$ cat src/rtl/fixed_div_unit.sv
// Iterative signed fixed-point divider: (dividend << FRAC) / divisor, one quotient
// bit per cycle, saturating on overflow and flagging divide-by-zero.
module fixed_div_unit #(
    parameter int WIDTH = 32,
    parameter int FRAC  = 16
) (
    input  logic             clk,
    input  logic             resetn,
    output logic             s_ready,
    input  logic             s_divisor_valid,
    input  logic [WIDTH-1:0] s_divisor_data,
    input  logic             s_dividend_valid,
    input  logic [WIDTH-1:0] s_dividend_data,
    output logic             m_valid,
    input  logic             m_ready,
    output logic [WIDTH-1:0] m_data,
    output logic             m_div0,
    output logic             m_ovf
);
    localparam int NW = WIDTH + FRAC;
    localparam int CW = $clog2(NW);
    localparam logic [WIDTH-1:0] POS_MAX = {1'b0, {(WIDTH-1){1'b1}}};
    localparam logic [WIDTH-1:0] NEG_MIN = {1'b1, {(WIDTH-1){1'b0}}};
    localparam logic [NW-1:0]    HALF    = {{FRAC{1'b0}}, 1'b1, {(WIDTH-1){1'b0}}};

    typedef enum logic [1:0] {IDLE, CALC, DONE} state_t;

    state_t           state_q;
    logic             s_ready_q;
    logic             m_valid_q;
    logic             m_div0_q;
    logic             m_ovf_q;
    logic [WIDTH-1:0] m_data_q;
    logic             sign_q;
    logic             div0_q;
    logic             fin_q;
    logic [NW-1:0]    num_q;
    logic [WIDTH-1:0] den_q;
    logic [WIDTH-1:0] rem_q;
    logic [CW-1:0]    cnt_q;

    logic             accept_d;
    logic [WIDTH-1:0] abs_dvd_d;
    logic [WIDTH-1:0] abs_dvs_d;
    logic [WIDTH:0]   trial_d;
    logic             q_bit_d;
    logic [WIDTH-1:0] rem_d;
    logic [WIDTH-1:0] res_data_d;
    logic             res_ovf_d;

    always_comb begin
        // NOTE: every signal driven here gets a default first so no latch is inferred.
        accept_d   = s_ready_q && s_divisor_valid && s_dividend_valid;
        abs_dvd_d  = s_dividend_data[WIDTH-1] ? -s_dividend_data : s_dividend_data;
        abs_dvs_d  = s_divisor_data[WIDTH-1]  ? -s_divisor_data  : s_divisor_data;
        trial_d    = {rem_q, num_q[NW-1]};
        q_bit_d    = trial_d >= {1'b0, den_q};
        rem_d      = q_bit_d ? WIDTH'(trial_d - {1'b0, den_q}) : trial_d[WIDTH-1:0];
        res_data_d = num_q[WIDTH-1:0];
        res_ovf_d  = 1'b0;

        // num_q holds the quotient magnitude once the iterations finish; for div0 it
        // still holds the shifted dividend magnitude, so zero there means zero dividend.
        if (div0_q) begin
            if (sign_q)
                res_data_d = NEG_MIN;
            else if (num_q == '0)
                res_data_d = '0;
            else
                res_data_d = POS_MAX;
        end else if (!sign_q) begin
            if (num_q >= HALF) begin
                res_data_d = POS_MAX;
                res_ovf_d  = 1'b1;
            end
        end else begin
            if (num_q > HALF) begin
                res_data_d = NEG_MIN;
                res_ovf_d  = 1'b1;
            end else begin
                res_data_d = -num_q[WIDTH-1:0];
            end
        end
    end

    // NOTE: all state uses <= so every register samples pre-edge values.
    always_ff @(posedge clk or negedge resetn) begin
        if (!resetn) begin
            state_q   <= IDLE;
            s_ready_q <= 1'b0;
            m_valid_q <= 1'b0;
            m_div0_q  <= 1'b0;
            m_ovf_q   <= 1'b0;
            m_data_q  <= '0;
            sign_q    <= 1'b0;
            div0_q    <= 1'b0;
            fin_q     <= 1'b0;
            num_q     <= '0;
            den_q     <= '0;
            rem_q     <= '0;
            cnt_q     <= '0;
        end else begin
            case (state_q)
                IDLE: begin
                    s_ready_q <= 1'b1;
                    if (accept_d) begin
                        state_q   <= CALC;
                        s_ready_q <= 1'b0;
                        sign_q    <= s_dividend_data[WIDTH-1] ^ s_divisor_data[WIDTH-1];
                        num_q     <= {abs_dvd_d, {FRAC{1'b0}}};
                        den_q     <= abs_dvs_d;
                        rem_q     <= '0;
                        cnt_q     <= CW'(NW - 1);
                        div0_q    <= (s_divisor_data == '0);
                        fin_q     <= (s_divisor_data == '0);
                    end
                end
                CALC: begin
                    if (fin_q) begin
                        state_q   <= DONE;
                        m_valid_q <= 1'b1;
                        m_data_q  <= res_data_d;
                        m_div0_q  <= div0_q;
                        m_ovf_q   <= res_ovf_d;
                    end else begin
                        rem_q <= rem_d;
                        num_q <= {num_q[NW-2:0], q_bit_d};
                        cnt_q <= cnt_q - CW'(1);
                        if (cnt_q == '0)
                            fin_q <= 1'b1;
                    end
                end
                DONE: begin
                    if (m_ready) begin
                        state_q   <= IDLE;
                        s_ready_q <= 1'b1;
                        m_valid_q <= 1'b0;
                        m_div0_q  <= 1'b0;
                        m_ovf_q   <= 1'b0;
                    end
                end
                default: state_q <= IDLE;
            endcase
        end
    end

    assign s_ready = s_ready_q;
    assign m_valid = m_valid_q;
    assign m_data  = m_data_q;
    assign m_div0  = m_div0_q;
    assign m_ovf   = m_ovf_q;

endmodule

$ cat config.mk
export PLATFORM = asap7
export DESIGN_NAME = fixed_div_unit
export DESIGN_NICKNAME = d
export VERILOG_FILES = /design/src/rtl/fixed_div_unit.sv
export SDC_FILE = /design/constraint.sdc
export NUM_CORES = 1
export LEC_CHECK = 0
export BUFFER_PORTS_ARGS = -buffer_cell BUFx2_ASAP7_75t_R
export CAP_MARGIN = 20
export CORE_UTILIZATION = 60
export CORNER = WC
export CTS_BUF_LIST = BUFx4_ASAP7_75t_R
export DETAILED_ROUTE_END_ITERATION = 12
export PLACE_DENSITY = 0.77
export SYNTH_ARGS = -nofsm -noshare
export SYNTH_HDL_FRONTEND = slang
export SYNTH_SLANG_ARGS = --single-unit
$ cat constraint.sdc
# times in ps, capacitances in fF
create_clock -name clk -period 1200 [get_ports clk]
set_input_delay 180 -clock clk [delete_from_list [all_inputs] [get_ports clk]]
set_output_delay 180 -clock clk [all_outputs]
set_load 0.5 [all_outputs]
==> results.cfg, run 1 <==
[outcome]
status = completed

[drt]
drc = 0
routed_wl_mm = 3.77
avgRoutedWirePerCell_um = 2.19
dr.pass1.iters = 4
m3_length_mm = 1.91
wl_m2_mm = 1.36
drtIter0Drc = 396
dr_wl_m4_um = 425
viasPerCell = 7.95
num_vias = 13700
ant_nets = 0

[placement]
dpl-instance-area_um2 = 194
hpwl_mm = 2.73
globalplace.congestion = 0.571
dpl.cell_count = 1690
port-buffer-count = 104

[floorplan]
die_y_um = 19.5
die-area_um2 = 378
ioPinCount = 105
core_um2 = 300
initial_core_util = 0.608
rows = 64
die_x_um = 19.5

[cells_and_area]
regArea_um2 = 60.3
mostFrequentLayoutCells = DFFASRHQNx1 (159), TIEHIx1 (159), AO21x1 (141)
multi_input_area_um2 = 108
fin_cells = 1722
antenna_cells = 0
fin_area_um2 = 198
drive_above_1_share = 0.348
syn_to_final_growth_pct = 8.08
nets = 1651
fillCellCount = 1651

[clocking]
ctsRootBufferMaster = BUFx4
clk-insertion-delay-late_ps = 116
holdBufCountCts = 0
cts_setup_buffers = 0
cts.clk_slew.worst_paths_ps = 40
cts_tree = done
post_cts_resized = 0
cts.sinks = 159
h-tree-depth = 4
numCtsBuffers = 17
clock_path_buffers = 2

[synth]
synthTopCellsByArea = DFFASRHQNx1 (33%), XNOR2x2 (7.5%), AO21x1 (6.7%)
yosys_warnings = 1
ys_types = 37
syn_inst = 1398
synth_top_area_frac = 0.330
syn_area_per_cell_um2 = 0.131
synth_seq_cells = 159
synth_area_um2 = 183
synth_area_leader_cell = DFFASRHQNx1
yosysSeqAreaShare = 0.330

[power_and_ir_drop]
ir_drop_uv = 1470
power.density_nw_per_um2 = 3690
finalPower_w = 0.000730
p_leak_nw = 2020

[sta]
rsz0062_at_grt = false
tns_ps = 0
maxSlewViolCount = 0
hold_viol = 0
fin_crit_ps = 864
worstMarginPinSlew_ps = 279
slew_headroom = 0.128
fin_crit_sh = 0.720
setup_violations = 0
max_freq_mhz = 1160
fin_skew_ps = 9.62

[worst_setup_path]
worst_setup_path_end_kind = register
cp.required_ps = 1285
crit_path_start_kind = primary input
path_class = in -> reg
cp.arrival_ps = 948
r2r_slack_ps = 361
crit_path_max_fanout = 10

[global_routing]
grt_pass1_wl_mm = 6.06
grt_max_degree = 88
overflow = 0
first_global_vias = 12200
grt.total_usage = 0.120

[flow_run]
drv_cap = 0

[hold_path]
hold_class = reg -> reg
[area by class of cell]
cell class | count | area share
Timing Repair Buffer | 122 | 0.0458
Tie cell | 159 | 0.0352
Multi-Input combinational cell | 987 | 0.547
Clock buffer | 17 | 0.00878
Sequential cell | 159 | 0.305
Tap cell | 128 | 0.0189
Clock inverter | 15 | 0.00908
Inverter | 135 | 0.0300
[final timing paths]
| path | start | end | cells after the start |
|---|---|---|---|
| max | s_divisor_data[3] | den_q[25] | 11 |
| min | cnt_q[4] | cnt_q[4] | 1 |
| max reg2reg | num_q[1] | m_data[20] | 11 |
| min reg2reg | cnt_q[4] | cnt_q[4] | 1 |
| max in group asynchronous | resetn | num_q[9] | 2 |
| min in group asynchronous | resetn | rem_q[6] | 1 |
[synthesized netlist by cell type]
master and count:
DFFASRHQNx1 159, AO21x1 141, INVx1 135, BUFx2 115, OA21x2 100, XNOR2x2 86
NAND2x1 78, AND2x2 77, AND3x1 72, OR3x1 69, OA211x2 46, OAI21x1 44
AO32x1 36, AND4x1 31, XOR2x2 29, AOI21x1 28, OA22x2 24, NAND3x1 20
OR2x2 17, MAJx2 16, AO221x1 14, OR4x1 14, NOR2x1 9, AO22x1 7
AOI211x1 7, OR5x1 7, AND5x1 4, AOI221x1 3, AO31x2 2, AO222x2 1
AOI22x1 1, BUFx3 1, FAx1 1, OA221x2 1, OA33x2 1, OAI22x1 1
TIEHIx1 1
[per-layer routing]
metal  up-vias  track usage  part of all wire
M7           -            0                 0
M6           0            0                 0
M5           0       0.0208             0.018
M4          87       0.0259              0.11
M3         871        0.249              0.51
M2        7623        0.290              0.36
M1        5117            -                 -
[logic make-up (layout without fill, tap and decap cells)]
| logic type | Yosys count | count (layout) | synth area share |
|---|---|---|---|
| buf+inv | 251 | 289 | 0.0786 |
| flops | 159 | 159 | 0.330 |
| fa+ha+maj | 17 | 17 | 0.0126 |
| simple gates | 398 | 398 | 0.204 |
| xor+xnor | 115 | 115 | 0.101 |
| other cells | 1 | 159 | 0.000239 |
| compound gates | 457 | 457 | 0.274 |
[state kept, by name, indices dropped and copies added, names as in the netlist, 2 cells and up]
name,flops
num_q,48
state_q,2
m_data,32
rem_q,32
cnt_q,6
den_q,32
[power by group]
| group | internal, W | switching (W) |
|---|---|---|
| clock network | 0.0000254 | 0.0000492 |
| registers | 0.000182 | 0.0000586 |
| logic | 0.000213 | 0.000199 |
[worst max-delay path: stages]
cell,delay [ps]
BUFx2,31
OR5x1,94
OR4x1,78
OR3x1,68
OR4x1,84
OR4x1,85
OR3x1,76
OR4x1,110
OA21x2,59
XOR2x2,49
OA21x2,29
[through the flow]
| step | setup slack (ps) | hold WS (ps) | utilization |
|---|---|---|---|
| CTS | 344 | 84.7 | 0.658 |
| detailed placement | 223 | 85.5 | 0.646 |
| global route | 330 | 85.3 | 0.658 |
| finish | 336 | 83.7 | 0.658 |
| floorplan | 313 | 78.8 | - |
| global placement | 227 | 83.0 | 0.646 |
(Power assumes the default switching activity.)
==> run 2: changes to the inputs <==
- clock period: 1200 -> 890 ps (I/O delays scaled with it)
==> run 2 against run 1 <==
  * Cell count up 0.35%
  * Flip-flop and latch count is the same
  * Via count grew 0.25%
  * Utilization barely moved
==> results.cfg, run 2 (synthesis gave the netlist of run 1 again) <==
[hold_path]
hold_class = in -> async

[floorplan]
die_x_um = 19.5
core_um2 = 300
rows = 64
die-area_um2 = 378
die_y_um = 19.5
initial_core_util = 0.608
ioPinCount = 105

[clocking]
holdBufCountCts = 0
clk-insertion-delay-late_ps = 117
numCtsBuffers = 17
cts_setup_buffers = 0
cts.sinks = 159
cts.clk_slew.worst_paths_ps = 41
cts_tree = done
ctsRootBufferMaster = BUFx4
post_cts_resized = 0
h-tree-depth = 4
clock_path_buffers = 2

[placement]
port-buffer-count = 104
pre_cts_slack_ps = 34.0
hpwl_mm = 2.73
globalplace.congestion = 0.574

[cells_and_area]
nets = 1657
fin_util = 0.658
regArea_um2 = 60.3
fillCellCount = 1648
drive_above_1_share = 0.351
largest_reg_flops = 48
mostFrequentLayoutCells = DFFASRHQNx1 (159), TIEHIx1 (159), AO21x1 (141)
antenna_cells = 0
syn_to_final_growth_pct = 8.15
regMostFlops = num_q
multi_input_area_um2 = 108

[worst_setup_path]
r2r_slack_ps = 113
crit_chain = AND3x1 -> AND4x1 -> AND4x1 -> AND5x1 -> AO32x1 -> BUFx2 -> AO21x1 -> OA21x2 -> OA21x2 -> OA22x2
cp.arrival_ps = 864
worst_path_largest_cell_delay_ps = 130
cp.required_ps = 977
path_class = reg -> reg
rr_worst_depth = 10
slowest_stage = DFFASRHQNx1
worst_setup_path_end_kind = register
r2r-start = num_q[1]
crit_path_start_kind = register
reg2reg_to = m_data[20]
crit_path_max_fanout = 22

[global_routing]
grt.total_usage = 0.119
overflow = 0
grt_max_degree = 71
first_global_vias = 12200
grt_pass1_wl_mm = 5.98

[flow_run]
drv_cap = 0

[drt]
drtIter0Drc = 438
ant_nets = 0
num_vias = 13700
viasPerCell = 7.95
dr.pass1.iters = 4
routed_wl_mm = 3.74
avgRoutedWirePerCell_um = 2.17
drc = 0

[sta]
fin_crit_sh = 0.873
whs_ps = 19.9
fin_skew_ps = 10.4
slew_headroom = 0.114
fin_ws_ps = 113
maxSlewViolCount = 0
hold_viol = 0
setup_violations = 0
tns_ps = 0
fin_crit_ps = 777
worstMarginPinSlew_ps = 283
rsz0062_at_grt = false
max_freq_mhz = 1290

[power_and_ir_drop]
p_leak_nw = 2040
ir_drop_uv = 1680
power.density_nw_per_um2 = 4970
finalPower_w = 0.000983

[outcome]
status = completed
==> run 2: cell types whose count changed in the layout (fill, tap and decap cells not counted), sizes merged <==
cell | previous run | this run
BUF | 139 | 147
CKINVDC | 2 | 0
==> run 2: critical path: cells and delay by family, from the launching register on <==
| kind | cells | cell delay [ps] |
|---|---|---|
| AOI/OAI and AO/OA | 5 | 207 |
| buffers and inverters | 1 | 92 |
| DFF | 1 | 130 |
| and+or+nand+nor | 4 | 318 |
==> run 2: per-layer routing <==
layer / track usage / wire length, um / part of all wire / vias to the layer above
M2: 0.289 / 1360 / 0.36 / 7634
M3: 0.243 / 1880 / 0.50 / 880
M5: 0.0233 / 77 / 0.021 / 0
M1: - / - / - / 5129
M6: 0 / 0 / 0 / 0
M4: 0.0253 / 427 / 0.11 / 89
M7: 0 / 0 / 0 / -
==> run 2: where the power goes <==
group	leakage [nW]	switching, W	total [W]	internal [W]
logic	1620	0.000270	0.000562	0.000290
clock network	49.4	0.0000630	0.0000989	0.0000358
registers	371	0.0000769	0.000322	0.000245
total	2040	0.000410	0.000983	0.000571
==> run 2: per-stage QoR <==
step | cells | area (um2)
2_1_floorplan | 1556 | 190
3_3_place_gp | 1696 | 195
3_5_place_dp | 1696 | 195
4_1_cts | 1728 | 198
5_1_grt | 1728 | 198
6_report | 1728 | 198
==> run 2: worst max-delay path by stage <==
stage                                 start          to  slack (ps)  cells after the start
after floorplan           s_divisor_data[4]   den_q[25]          50                     11
after global placement    s_divisor_data[3]   den_q[25]          34                     11
after detailed placement  s_divisor_data[3]   den_q[25]          34                     11
after CTS                          num_q[1]  m_data[20]         115                     10
after global routing               num_q[1]  m_data[21]          87                     10
final                              num_q[1]  m_data[20]         113                     10
==> run 2: layout make-up <==
cell class                      count  share of cell area
Clock buffer                       19             0.00981
Clock inverter                     13             0.00568
Inverter                          135              0.0299
Multi-Input combinational cell    987               0.547
Sequential cell                   159               0.305
Tap cell                          128              0.0189
Tie cell                          159              0.0352
Timing Repair Buffer              128              0.0488
